File: config.mk
export PLATFORM = asap7
export DESIGN_NAME = pipe_stage_reg
export DESIGN_NICKNAME = d
export VERILOG_FILES = /design/src/rtl/pipe_pkg.sv /design/src/rtl/pipe_sat_counter.sv /design/src/rtl/pipe_stage_reg.sv
export SDC_FILE = /design/constraint.sdc
export NUM_CORES = 1
export LEC_CHECK = 0
export CORE_UTILIZATION = 30
export CORNER = TC
export CTS_CLUSTER_SIZE = 30
export DETAILED_ROUTE_END_ITERATION = 8
export DONT_BUFFER_PORTS = 1
export PLACE_DENSITY_LB_ADDON = 0.25
export REMOVE_ABC_BUFFERS = 1
export SYNTH_ARGS = -nofsm -noshare
export SYNTH_HDL_FRONTEND = slang
export SYNTH_SLANG_ARGS = --single-unit
File: constraint.sdc
# times in ps, capacitances in fF
create_clock -name clk -period 350 [get_ports clk]
set_input_delay 17.5 -clock clk [delete_from_list [all_inputs] [get_ports clk]]
set_output_delay 17.5 -clock clk [all_outputs]
set_load 5 [all_outputs]
File: src/rtl/pipe_pkg.sv
// Shared types and default widths for the generic inter-stage pipeline register.
// Contents: state encoding, default widths, packed MEM/WB control layout.
package pipe_pkg;

  localparam int unsigned RD_W_DEF = 5;
  localparam int unsigned XLEN     = 64;

  // Occupancy of the stage: EMPTY (main invalid), FULL (main only), SKID (main + skid)
  typedef enum logic [1:0] {
    EMPTY = 2'd0,
    FULL  = 2'd1,
    SKID  = 2'd2
  } pipe_state_t;

  // Control bundle carried by the MEM/WB instance
  typedef struct packed {
    logic mem_to_reg;
    logic reg_write;
  } memwb_ctrl_t;

  localparam int unsigned MEMWB_CTRL_W = $bits(memwb_ctrl_t);

endpackage

File: src/rtl/pipe_sat_counter.sv
// Saturating event counter; adds 0..2 per cycle and sticks at all-ones.
// Ports: clk, reset (sync, active-high), inc_i (increment 0..2), cnt_o (registered count).
module pipe_sat_counter #(
  parameter int unsigned CNT_W = 32
) (
  input  logic             clk,
  input  logic             reset,
  input  logic [1:0]       inc_i,
  output logic [CNT_W-1:0] cnt_o
);

  logic [CNT_W-1:0] cnt_q;
  logic [CNT_W-1:0] cnt_d;
  logic [CNT_W:0]   sum;

  // One extra bit catches the wrap so the count can clamp at all-ones
  always_comb begin
    sum   = {1'b0, cnt_q} + (CNT_W+1)'(inc_i);
    cnt_d = sum[CNT_W] ? '1 : sum[CNT_W-1:0];
  end

  always_ff @(posedge clk) begin
    if (reset) cnt_q <= '0;
    else       cnt_q <= cnt_d;
  end

  assign cnt_o = cnt_q;

endmodule

File: src/rtl/pipe_stage_reg.sv
// Generic inter-stage pipeline register with valid/ready handshake, 2-entry skid
// buffer, synchronous flush and control masking on bubbles.
// Optional feature macro: PIPE_STAGE_PERF_EN adds stall_cnt / flush_cnt counters.
// Ports:
//   clk, reset (sync, active-high), flush (sync discard of held entries)
//   in_valid/in_ready/in_data/in_ctrl/in_rd      upstream side, in_ready registered
//   out_valid/out_ready/out_data/out_ctrl/out_rd downstream side, driven from flops
//   stall_cnt, flush_cnt                         only with PIPE_STAGE_PERF_EN
module pipe_stage_reg
  import pipe_pkg::*;
#(
  parameter int unsigned DATA_W = 2 * XLEN,
  parameter int unsigned CTRL_W = MEMWB_CTRL_W,
  parameter int unsigned RD_W   = RD_W_DEF,
  parameter int unsigned CNT_W  = 32
) (
  input  logic              clk,
  input  logic              reset,
  input  logic              flush,
  input  logic              in_valid,
  output logic              in_ready,
  input  logic [DATA_W-1:0] in_data,
  input  logic [CTRL_W-1:0] in_ctrl,
  input  logic [RD_W-1:0]   in_rd,
  output logic              out_valid,
  input  logic              out_ready,
  output logic [DATA_W-1:0] out_data,
  output logic [CTRL_W-1:0] out_ctrl,
  output logic [RD_W-1:0]   out_rd
`ifdef PIPE_STAGE_PERF_EN
  ,
  output logic [CNT_W-1:0]  stall_cnt,
  output logic [CNT_W-1:0]  flush_cnt
`endif
);

  pipe_state_t       state_q, state_d;

  logic [DATA_W-1:0] main_data_q, main_data_d;
  logic [CTRL_W-1:0] main_ctrl_q, main_ctrl_d;
  logic [RD_W-1:0]   main_rd_q,   main_rd_d;
  logic [DATA_W-1:0] skid_data_q, skid_data_d;
  logic [CTRL_W-1:0] skid_ctrl_q, skid_ctrl_d;
  logic [RD_W-1:0]   skid_rd_q,   skid_rd_d;
  logic              in_ready_q,  in_ready_d;
  logic              out_valid_q, out_valid_d;

  logic              in_xfer;
  logic              out_xfer;

  assign in_xfer  = in_valid & in_ready_q;
  assign out_xfer = out_valid_q & out_ready;

  // State register
  always_ff @(posedge clk) begin
    if (reset) state_q <= EMPTY;
    else       state_q <= state_d;
  end

  // Next-state logic; flush always returns to EMPTY
  always_comb begin
    state_d = state_q;
    if (flush) begin
      state_d = EMPTY;
    end else begin
      case (state_q)
        EMPTY: if (in_xfer) state_d = FULL;
        FULL: begin
          if (in_xfer && !out_xfer)      state_d = SKID;
          else if (!in_xfer && out_xfer) state_d = EMPTY;
        end
        SKID:    if (out_xfer) state_d = FULL;
        default: state_d = EMPTY;
      endcase
    end
  end

  // Datapath and handshake next values; flush drops the input and keeps stale data
  always_comb begin
    main_data_d = main_data_q;
    main_ctrl_d = main_ctrl_q;
    main_rd_d   = main_rd_q;
    skid_data_d = skid_data_q;
    skid_ctrl_d = skid_ctrl_q;
    skid_rd_d   = skid_rd_q;
    if (!flush) begin
      case (state_q)
        EMPTY: begin
          if (in_xfer) begin
            main_data_d = in_data;
            main_ctrl_d = in_ctrl;
            main_rd_d   = in_rd;
          end
        end
        FULL: begin
          if (in_xfer && out_xfer) begin
            main_data_d = in_data;
            main_ctrl_d = in_ctrl;
            main_rd_d   = in_rd;
          end else if (in_xfer) begin
            skid_data_d = in_data;
            skid_ctrl_d = in_ctrl;
            skid_rd_d   = in_rd;
          end
        end
        SKID: begin
          if (out_xfer) begin
            main_data_d = skid_data_q;
            main_ctrl_d = skid_ctrl_q;
            main_rd_d   = skid_rd_q;
          end
        end
        default: ;
      endcase
    end
    in_ready_d  = (state_d != SKID);
    out_valid_d = (state_d != EMPTY);
    // Control is stored pre-masked so a bubble can never assert a write enable
    main_ctrl_d = main_ctrl_d & {CTRL_W{out_valid_d}};
  end

  always_ff @(posedge clk) begin
    if (reset) begin
      main_data_q <= '0;
      main_ctrl_q <= '0;
      main_rd_q   <= '0;
      skid_data_q <= '0;
      skid_ctrl_q <= '0;
      skid_rd_q   <= '0;
      in_ready_q  <= 1'b1;
      out_valid_q <= 1'b0;
    end else begin
      main_data_q <= main_data_d;
      main_ctrl_q <= main_ctrl_d;
      main_rd_q   <= main_rd_d;
      skid_data_q <= skid_data_d;
      skid_ctrl_q <= skid_ctrl_d;
      skid_rd_q   <= skid_rd_d;
      in_ready_q  <= in_ready_d;
      out_valid_q <= out_valid_d;
    end
  end

  assign in_ready  = in_ready_q;
  assign out_valid = out_valid_q;
  assign out_data  = main_data_q;
  assign out_ctrl  = main_ctrl_q;
  assign out_rd    = main_rd_q;

`ifdef PIPE_STAGE_PERF_EN
  logic [1:0] stall_inc;
  logic [1:0] held_n;
  logic [1:0] flush_inc;

  // A main entry taken by downstream in the flush cycle is not counted as discarded
  always_comb begin
    stall_inc = {1'b0, out_valid_q & ~out_ready};
    held_n    = 2'(out_valid_q) + 2'(state_q == SKID);
    flush_inc = flush ? (held_n - 2'(out_xfer)) : 2'd0;
  end

  pipe_sat_counter #(.CNT_W(CNT_W)) u_stall_cnt (
    .clk   (clk),
    .reset (reset),
    .inc_i (stall_inc),
    .cnt_o (stall_cnt)
  );

  pipe_sat_counter #(.CNT_W(CNT_W)) u_flush_cnt (
    .clk   (clk),
    .reset (reset),
    .inc_i (flush_inc),
    .cnt_o (flush_cnt)
  );
`endif

endmodule

File: asap7_excerpts/config.mk
# Excerpt of asap7/config.mk
# The design's config.mk overrides what is set with ?=.
export DONT_USE_CELLS          = *x1p*_ASAP7* *xp*_ASAP7*
export DONT_USE_CELLS          += SDF* ICG*
export IO_PLACER_H             ?= M4
export IO_PLACER_V             ?= M5
export PLACE_DENSITY ?= 0.60
export MIN_ROUTING_LAYER       ?= M2
export MIN_CLK_ROUTING_LAYER   ?= M4
export MAX_ROUTING_LAYER       ?= M7
File: asap7_excerpts/tech.lef
# Excerpt of asap7/lef/asap7_tech_1x_201209.lef
LAYER M2
  TYPE ROUTING ;
  DIRECTION HORIZONTAL ;
  WIDTH 0.018 ;
  PITCH 0.045 0.036 ;
END M2
LAYER M3
  TYPE ROUTING ;
  DIRECTION VERTICAL ;
  PITCH 0.036 ;
  WIDTH 0.018 ;
END M3
LAYER M4
  TYPE ROUTING ;
  DIRECTION HORIZONTAL ;
  PITCH 0.048 ;
  WIDTH 0.024 ;
END M4
LAYER M5
  TYPE ROUTING ;
  DIRECTION VERTICAL ;
  PITCH 0.048 ;
  WIDTH 0.024 ;
END M5
LAYER M6
  TYPE ROUTING ;
  DIRECTION HORIZONTAL ;
  PITCH 0.064 ;
  WIDTH 0.032 ;
END M6
LAYER M7
  TYPE ROUTING ;
  DIRECTION VERTICAL ;
  PITCH 0.064 ;
  WIDTH 0.032 ;
  TYPE ROUTING ;
  DIRECTION VERTICAL ;
END M7
# Excerpt of asap7/lef/asap7sc7p5t_28_R_1x_220121a.lef
SITE asap7sc7p5t
  CLASS CORE ;
  SIZE 0.054 BY 0.270 ;
END asap7sc7p5t
File: asap7_excerpts/setRC.tcl
# Excerpt of asap7/setRC.tcl
# kohm/um and fF/um, for estimates until the routed wires are extracted.
set_layer_rc -layer M2 -resistance 4.62311E-02 -capacitance 1.84542E-01
set_layer_rc -layer M3 -resistance 3.63251E-02 -capacitance 1.53955E-01
set_layer_rc -layer M4 -resistance 2.03083E-02 -capacitance 1.89434E-01
set_layer_rc -layer M5 -resistance 1.93005E-02 -capacitance 1.71593E-01
set_layer_rc -layer M6 -resistance 1.18619E-02 -capacitance 1.76146E-01
set_layer_rc -layer M7 -resistance 1.25311E-02 -capacitance 1.47030E-01
set_wire_rc -signal -resistance 3.23151E-02 -capacitance 1.73323E-01
set_wire_rc -clock -resistance 5.13971E-02 -capacitance 1.44549E-01
File: asap7_excerpts/cells.lib
/* Parts of the Liberty data used for synthesis and timing (excerpt, values as in the source). It
   holds, for a selection of cell families, the type with the most instances after synthesis. Some
   cells of the worst setup path after layout are included. Some of that path's arcs have their
   delay table, with only the index points near the path's slews and loads. Where several tables fit
   an arc's edges, the slowest sets its delay; tables that set no delay on this path are left out.
   Units and nominal conditions, the same in each file, are given once. Everything else is left out.
   */
/* asap7/lib/NLDM/asap7sc7p5t_AO_RVT_TT_nldm_211120.lib.gz */
library (asap7sc7p5t_AO_RVT_TT_nldm_211120) {
  delay_model : table_lookup;
  capacitive_load_unit (1,ff);
  leakage_power_unit : "1pW";
  time_unit : "1ps";
  voltage_unit : "1V";
  input_threshold_pct_fall : 50;
  input_threshold_pct_rise : 50;
  nom_temperature : 25;
  nom_voltage : 0.7;
  output_threshold_pct_fall : 50;
  output_threshold_pct_rise : 50;
  slew_lower_threshold_pct_fall : 10;
  slew_lower_threshold_pct_rise : 10;
  slew_upper_threshold_pct_fall : 90;
  slew_upper_threshold_pct_rise : 90;
  operating_conditions (PVT_0P7V_25C) {
    process : 1;
    temperature : 25;
    voltage : 0.7;
  }
  lu_table_template (delay_template_7x7_x1) {
    variable_1 : input_net_transition;
    variable_2 : total_output_net_capacitance;
  }
  cell (AOI211x1_ASAP7_75t_R) {
    area : 0.17496;
    pin (Y) {
      direction : output;
      function : "(!A1 * !B * !C) + (!A2 * !B * !C)";
      timing () {
        related_pin : "B";
        timing_sense : negative_unate;
        timing_type : combinational;
        when : "(!A1 * A2 * !C)";
        cell_rise (delay_template_7x7_x1) {
          index_1 ("10, 20");
          index_2 ("0.72, 1.44, 2.88");
          values ( \
            "14.2052, 18.4741, 26.8964", \
            "16.6929, 21.0094, 29.4314" \
          );
        }
      }
    }
    pin (A1) {
      direction : input;
      capacitance : 0.821352;
    }
    pin (A2) {
      direction : input;
      capacitance : 0.905058;
    }
    pin (B) {
      direction : input;
      capacitance : 0.880672;
    }
    pin (C) {
      direction : input;
      capacitance : 0.96419;
    }
  }
}
/* asap7/lib/NLDM/asap7sc7p5t_INVBUF_RVT_TT_nldm_220122.lib.gz */
library (asap7sc7p5t_INVBUF_RVT_TT_nldm_211120) {
  lu_table_template (delay_template_7x7_x1) {
    variable_1 : input_net_transition;
    variable_2 : total_output_net_capacitance;
  }
  cell (BUFx10_ASAP7_75t_R) {
    area : 0.20412;
    pin (Y) {
      direction : output;
      function : "A";
      timing () {
        related_pin : "A";
        timing_sense : positive_unate;
        timing_type : combinational;
        cell_fall (delay_template_7x7_x1) {
          index_1 ("10, 20, 40");
          index_2 ("23.04, 46.08, 92.16");
          values ( \
            "31.3623, 39.8417, 55.6574", \
            "35.0221, 43.5095, 59.3371", \
            "42.0433, 50.4936, 66.3514" \
          );
        }
      }
    }
    pin (A) {
      direction : input;
      capacitance : 1.20694;
    }
  }
}
/* asap7/lib/NLDM/asap7sc7p5t_OA_RVT_TT_nldm_211120.lib.gz */
library (asap7sc7p5t_OA_RVT_TT_nldm_211120) {
  lu_table_template (delay_template_7x7_x1) {
    variable_1 : input_net_transition;
    variable_2 : total_output_net_capacitance;
  }
  cell (OA211x2_ASAP7_75t_R) {
    area : 0.11664;
    leakage_power () {
      value : 158.446;
    }
    pin (Y) {
      direction : output;
      function : "(A1 * B * C) + (A2 * B * C)";
      timing () {
        related_pin : "B";
        timing_sense : positive_unate;
        timing_type : combinational;
        when : "(A1 * A2 * C)";
        cell_fall (delay_template_7x7_x1) {
          index_1 ("40, 80, 160");
          index_2 ("1.44, 2.88");
          values ( \
            "47.7278, 51.6978", \
            "61.6576, 65.7377", \
            "82.877, 87.5061" \
          );
        }
      }
    }
    pin (A1) {
      direction : input;
      capacitance : 0.488092;
    }
    pin (A2) {
      direction : input;
      capacitance : 0.516908;
    }
    pin (B) {
      direction : input;
      capacitance : 0.393812;
    }
    pin (C) {
      direction : input;
      capacitance : 0.404454;
    }
  }
}
/* asap7/lib/NLDM/asap7sc7p5t_SEQ_RVT_TT_nldm_220123.lib */
library (asap7sc7p5t_SEQ_RVT_TT_nldm_220123) {
  lu_table_template (delay_template_7x7) {
    variable_1 : input_net_transition;
    variable_2 : total_output_net_capacitance;
  }
  cell (DFFHQNx1_ASAP7_75t_R) {
    area : 0.2916;
    leakage_power () {
      value : 229.737;
    }
    pin (QN) {
      direction : output;
      function : "IQN";
      timing () {
        related_pin : "CLK";
        timing_sense : non_unate;
        timing_type : rising_edge;
        cell_rise (delay_template_7x7) {
          index_1 ("10, 20");
          index_2 ("2.88, 5.76");
          values ( \
            "61.4278, 74.7336", \
            "64.6866, 77.9935" \
          );
        }
      }
    }
    pin (CLK) {
      direction : input;
      capacitance : 0.474736;
    }
    pin (D) {
      direction : input;
      capacitance : 0.558822;
    }
    ff (IQN,IQNN) {
      clocked_on : "CLK";
      next_state : "!D";
    }
  }
}
/* asap7/lib/NLDM/asap7sc7p5t_SIMPLE_RVT_TT_nldm_211120.lib.gz */
library (asap7sc7p5t_SIMPLE_RVT_TT_nldm_211120) {
  lu_table_template (delay_template_7x7_x1) {
    variable_1 : input_net_transition;
    variable_2 : total_output_net_capacitance;
  }
  cell (AND4x1_ASAP7_75t_R) {
    area : 0.10206;
    pin (Y) {
      direction : output;
      function : "(A * B * C * D)";
      timing () {
        related_pin : "B";
        timing_sense : positive_unate;
        timing_type : combinational;
        cell_fall (delay_template_7x7_x1) {
          index_1 ("20, 40, 80");
          index_2 ("1.44, 2.88");
          values ( \
            "22.7254, 27.6096", \
            "28.0308, 33.0519", \
            "35.1427, 40.2914" \
          );
        }
      }
    }
    pin (A) {
      direction : input;
      capacitance : 0.59462;
    }
    pin (B) {
      direction : input;
      capacitance : 0.552521;
    }
    pin (C) {
      direction : input;
      capacitance : 0.549304;
    }
    pin (D) {
      direction : input;
      capacitance : 0.567779;
    }
  }
  cell (NAND2x1_ASAP7_75t_R) {
    area : 0.08748;
    leakage_power () {
      value : 91.2355;
    }
    pin (Y) {
      direction : output;
      function : "(!A) + (!B)";
    }
    pin (A) {
      direction : input;
      capacitance : 0.990183;
    }
    pin (B) {
      direction : input;
      capacitance : 0.990331;
    }
  }
}
# Yosys cells after proc, flatten, opt, wreduce, memory -nomap -nowiden

Index checks and enable logic that the tools add are counted.

Register bits after elaboration: 274
Bits of input ports: 140
Output and inout port bits: 137
Word-level logic and storage cells: 49

Equal/unequal tests: 6
Mux-type cells: 19
Bitwise operators: 5
Reduce and logical (&&, ||, !) cells: 10

Operators with widths:

| kind                                                                  | number |
|---|---|
| 128-bit 2-to-1 mux                                                    | 3 |
| 128-bit one-hot mux with 3 select lines                               | 1 |
| 2-bit 2-to-1 mux                                                      | 9 |
| 5-bit 2-to-1 mux                                                      | 3 |
| 5-bit one-hot mux with 3 select lines                                 | 1 |
| 2-bit one-hot mux with 3 select lines                                 | 2 |
| 2-bit != test, second input constant                                  | 4 |
| 5-bit AND reduction                                                   | 1 |
| 4-bit AND reduction                                                   | 1 |
| 1-bit logical AND                                                     | 3 |
| 3-bit nonzero test                                                    | 1 |
| 1-bit AND                                                             | 2 |
| 2-bit AND                                                             | 1 |
| 2-bit by 1-bit equality test with 1-bit output, second input constant | 1 |
| 2-bit equality test, second input constant                            | 1 |
| 1-bit logical NOT                                                     | 2 |
| 2-bit logical NOT                                                     | 1 |
| 1-bit NOT                                                             | 2 |
| 2-bit nonzero test                                                    | 1 |

# Depth between registers and ports, before layout

Depth after elaboration: 9
Depth in mapped cells: 8
Depth with buffers taken out: 5

# Worst setup path before layout

No wires, ideal clock.

Path type: register to register
From: register state_q[1]
To: register skid_data_q[100]
Library setup time: 20.1 ps
Data arrival time: 259.5 ps
Required time: 329.9 ps
Slack: 70.4 ps
Stages on the path, launching flop included: 9
Buffers on the path: 3
Clock period less this slack: 279.6 ps
Cell sequence: DFFHQNx1 INVx2 OR3x1 OR3x1 BUFx3 BUFx6f BUFx3 NAND2x1 OA211x2

Longest elaborated chain between the ends: 2

Ends and longest elaborated chain:

| what                                           | RTL line              | source |
|---|---|---|
| start: declaration                             | pipe_stage_reg.sv:37  | `pipe_state_t state_q, state_d;` |
| start signal: assignment                       | pipe_stage_reg.sv:57  | `else state_q <= state_d;` |
| 2-bit by 1-bit equality test with 1-bit output | pipe_stage_reg.sv:87  | `case (state_q)` |
| 4-bit AND reduction (no line)                  | -                     |  |
| end signal: assignment                         | pipe_stage_reg.sv:136 | `skid_data_q <= skid_data_d;` |
| end: declaration                               | pipe_stage_reg.sv:42  | `logic [DATA_W-1:0] skid_data_q, skid_data_d;` |

Every way passes these cells.
A chain may end at the register's enable or synchronous reset.

# Worst setup path in the final report

From: register state_q[1]
To: register main_rd_q[3], in the netlist out_rd[3]

Longest elaborated chain between the ends: 3
Elaborated cells on any way between the ends: 9
Those cells by class: 5 x eq/ne; 1 x mux; 3 x reduce/logical

Ends and longest elaborated chain:

| what                                                                         | RTL line              | source |
|---|---|---|
| 2-bit by 1-bit equality test with 1-bit output, or another cell as far along | pipe_stage_reg.sv:87  |  |
| 2-bit != test (no line) / 3-bit nonzero test (equally long branches)         | -                     |  |
| 5-bit AND reduction (no line)                                                | -                     |  |
| end signal: assignment                                                       | pipe_stage_reg.sv:135 | `main_rd_q <= main_rd_d;` |
| end: declaration                                                             | pipe_stage_reg.sv:41  | `logic [RD_W-1:0] main_rd_q, main_rd_d;` |

Parallel ways exist; a longest one is shown, timed or not.

# The excerpt's cells in the synthesized netlist

Cells by type:

| cell type        | number | area of all instances (um^2) |
|---|---|---|
| DFFHQNx1         | 274    | 79.898 |
| NAND2x1          | 271    | 23.707 |
| OA211x2          | 268    | 31.260 |
| AOI211x1         | 134    | 23.445 |
| AND4x1           | 1      | 0.102 |
| other types (19) | 286    | 18.692 |
| all cells        | 1234   | 177.103 |

# Slew, load and delay along the final worst setup path

Extracted parasitics: loads include the wires, and delays are computed at the effective capacitance, not at the whole load.

Path type: register to register
Clock arrival at the launching flip-flop: 86.9 ps

Arc by arc:

| cell type | timing arc | edge in and out | input wire delay (ps) | slew at the input (ps) | load capacitance (fF) | arc delay (ps) |
|---|---|---|---|---|---|---|
| DFFHQNx1  | CLK -> QN  | rise -> rise    | 0.0                   | 16.4                   | 3.12                  | 64.6 |
| INVx2     | A -> Y     | rise -> fall    | 0.2                   | 39.6                   | 4.92                  | 21.8 |
| AND4x1    | B -> Y     | fall -> fall    | 0.2                   | 27.1                   | 2.61                  | 28.4 |
| AO32x2    | B1 -> Y    | fall -> fall    | 0.3                   | 21.7                   | 2.64                  | 43.6 |
| BUFx10    | A -> Y     | fall -> fall    | 0.2                   | 18.9                   | 35.24                 | 28.6 |
| OA211x2   | B -> Y     | fall -> fall    | 37.8                  | 121.2                  | 1.06                  | 71.4 |
| AOI211x1  | B -> Y     | fall -> rise    | 0.1                   | 17.1                   | 0.75                  | 16.1 |

Data arrival time: 400.2 ps
Required time: 412.7 ps
Slack: 12.4 ps

==> out/qor.csv <==
metric,value,unit
max_slew headroom,0.4175,
worst path arrival time,400,ps
global route overflow,0,
DP HPWL,2.689,mm
Remaining DRCs,0,
status,finished clean,
crit share post-route,0.9644,
area of the mapped netlist,177.1,um2
pwr dens,9181,mW/mm2
minimum clock period,337.6,ps
Post-Route WL,4.449,mm
fin worst setup slack,12.44,ps
cell taking the most area after synthesis,DFFHQNx1,
crit path launch type,flop,
fmax,2962,MHz
skew final,9.677,ps
full die area,691.5,um2
Slew @ Worst Pin,186.4,ps
total track usage,0.07265,
Final Hold Vio Count,0,
CTS H-tree lvls,1,
M4 wire len,403,um
"Slew Viols, Final",0,
num ports,277,
share of cells above drive strength 1,0.5320,
die width,26.30,um
Core Footprint,582.6,um2
CP Data Required Time,413,ps
RSZ-0062 raised after global routing,false,
fillers,2681,
Syn Inst Count,1234,
first-pass GRT wire length,6.572,mm
M3 Wirelength,2.014,mm
Commonest cells post-synth,"DFFHQNx1, NAND2x1, OA211x2",
Nets,1916,
Initial Utilization,0.3040,
dpl ws,39.14,ps
CTS max path bufs,3,
CTS tree,done,
top cell type's share of synthesized area,0.4511,
IO buf count,0,
via count,13770,
Final Util,0.3920,
Layout area overhead,28.96,%
largest net degree at the start of global routing,136,
top-count cell post-synth,DFFHQNx1,
Max-cap violations,0,
Seq pwr share,0.488,
sequential share of the synthesized area,0.4511,
hold crit path type,primary input to flop,
clock share of power,0.344,
setup violators final,0,
Net Sw Power,0.5584,mW
vias per cell,7.018,
R2R Setup Slk,12,ps
WL/cell,2.268,um
DR iter-0 viols,292,
Root Buffer,BUFx8,
M2 WL,1.874,mm
via count of the first global-routing pass,11920,
cts bufs inserted,17,
syn_area_per_cell,0.1435,um2
row count,89,
worst ir drop on vdd,3.320,mV
Pre-Repair DR Iteration Count,5,
"Reg clk slew, reported paths",21,ps
ranking of synthesized cells by area,"DFFHQNx1, OA211x2, NAND2x1, AOI211x1, BUFx2",
Die Span Y,26.30,um
Sink Count,274,
# diodes,0,
switching part of the total,0.2663,
internal power consumption,1.538,mW
Synthesis Warnings,1,
CP endpoint kind,flop,
unique cell type count in the Yosys netlist,24,
Synth Register Bits,274,
postcts setup bufs,0,
Pleak,204.1,nW
Final ANT Viol Nets,0,
Placer Congestion,0.5405,
Async SR Flop Fraction,0,
critical path type,flop to flop,
Critical Path Fanout Max,54,
Skew-Pair Late Insertion Delay,90,ps
Most used DFF post-synth,DFFHQNx1,
combinational share of power,0.168,
## cell families (layout without fill, tap and decap cells)
group	Yosys count	in the layout	share of synthesized area
flops	274	274	0.4511
simple gates	283	283	0.1399
buf+inv	260	810	0.09031
xor+xnor	1	1	0.0009056
compound gates	416	416	0.3178
## flip-flops by register name, indices dropped and copies added, names as in the netlist
signal,cells
in_ready,1
out_ctrl,2
out_data,128
out_rd,5
out_valid,1
skid_ctrl_q,2
skid_data_q,128
skid_rd_q,5
state_q,2
## metal layers
layer / part of all wire / global-route usage / vias up
M5: 0.036 / 0.01762 / 0
M1: - / - / 5362
M2: 0.42 / 0.1737 / 7533
M3: 0.45 / 0.1362 / 716
M6: 0 / 0 / 0
M4: 0.091 / 0.02839 / 159
M7: 0 / 0 / -
## per-stage QoR
stage / std cells / power (mW) / hold slack (ps) / instance area, um2 / setup TNS (ps)
floorplan: 1117 / 1.275 / 13.19 / 167.4 / -208079
global placement: 1344 / 1.283 / 20.29 / 177.8 / 0
detailed placement: 1344 / 1.283 / 20.45 / 177.8 / 0
CTS: 1648 / 2.055 / -56.99 / 204.7 / 0
global route: 1962 / 2.157 / 1.362 / 228.4 / 0
finish: 1962 / 2.097 / 6.944 / 228.4 / 0
## worst paths after layout
path | from | end | cells after the start
worst max register to register | state_q[1] | out_rd[3] | 6
worst min register to register | out_data[44] | out_data[44] | 1
worst max-delay path | state_q[1] | out_rd[3] | 6
worst min-delay path | in_data[104] | out_data[104] | 6
## power by group through the flow
stage	logic (mW)	registers, mW	clock network, mW
global placement	0.228	1.05	0
finish	0.352	1.02	0.721
detailed placement	0.229	1.05	0
global route	0.370	1.02	0.762
floorplan	0.225	1.05	0
CTS	0.295	1.03	0.735
## placed cells by master (no fill, tap or decap), drive strengths merged
master  instances
AO21            4
DFFHQN        274
OAI21           3
AND3            1
NAND2         271
OR3             2
AO22            1
OA21            3
OA211         268
INV           144
NOR2            3
AND2            4
AOI211        134
BUF           666
AND4            1
AO221           2
OR2             1
XNOR2           1
AO32            1
## final cells by class
cell class / count / area, um2 / share of cell area
inverters: 143 / 6.313 / 0.02764
clock inverters: 1 / 0.1021 / 0.0004469
multi-input cells: 700 / 81.21 / 0.3556
flip-flops and latches: 274 / 79.90 / 0.3498
well taps: 178 / 5.190 / 0.02273
clock buffers: 26 / 6.517 / 0.02853
repair buffers: 640 / 49.16 / 0.2153
## worst max-delay path: stages, from the launching register on
cell,delay (ps)
DFFHQNx1,65
INVx2,22
AND4x1,28
AO32x2,44
BUFx10,29
OA211x2,71
AOI211x1,16
## what timing repair did
| action | 4_1_cts | 5_1_grt |
|---|---|---|
| endpoints found under the setup margin | 0 | 1 |
| hold buffers | 277 | 312 |
| endpoints found under the hold margin | 274 | 260 |
Power figures use the tool's default switching activity.
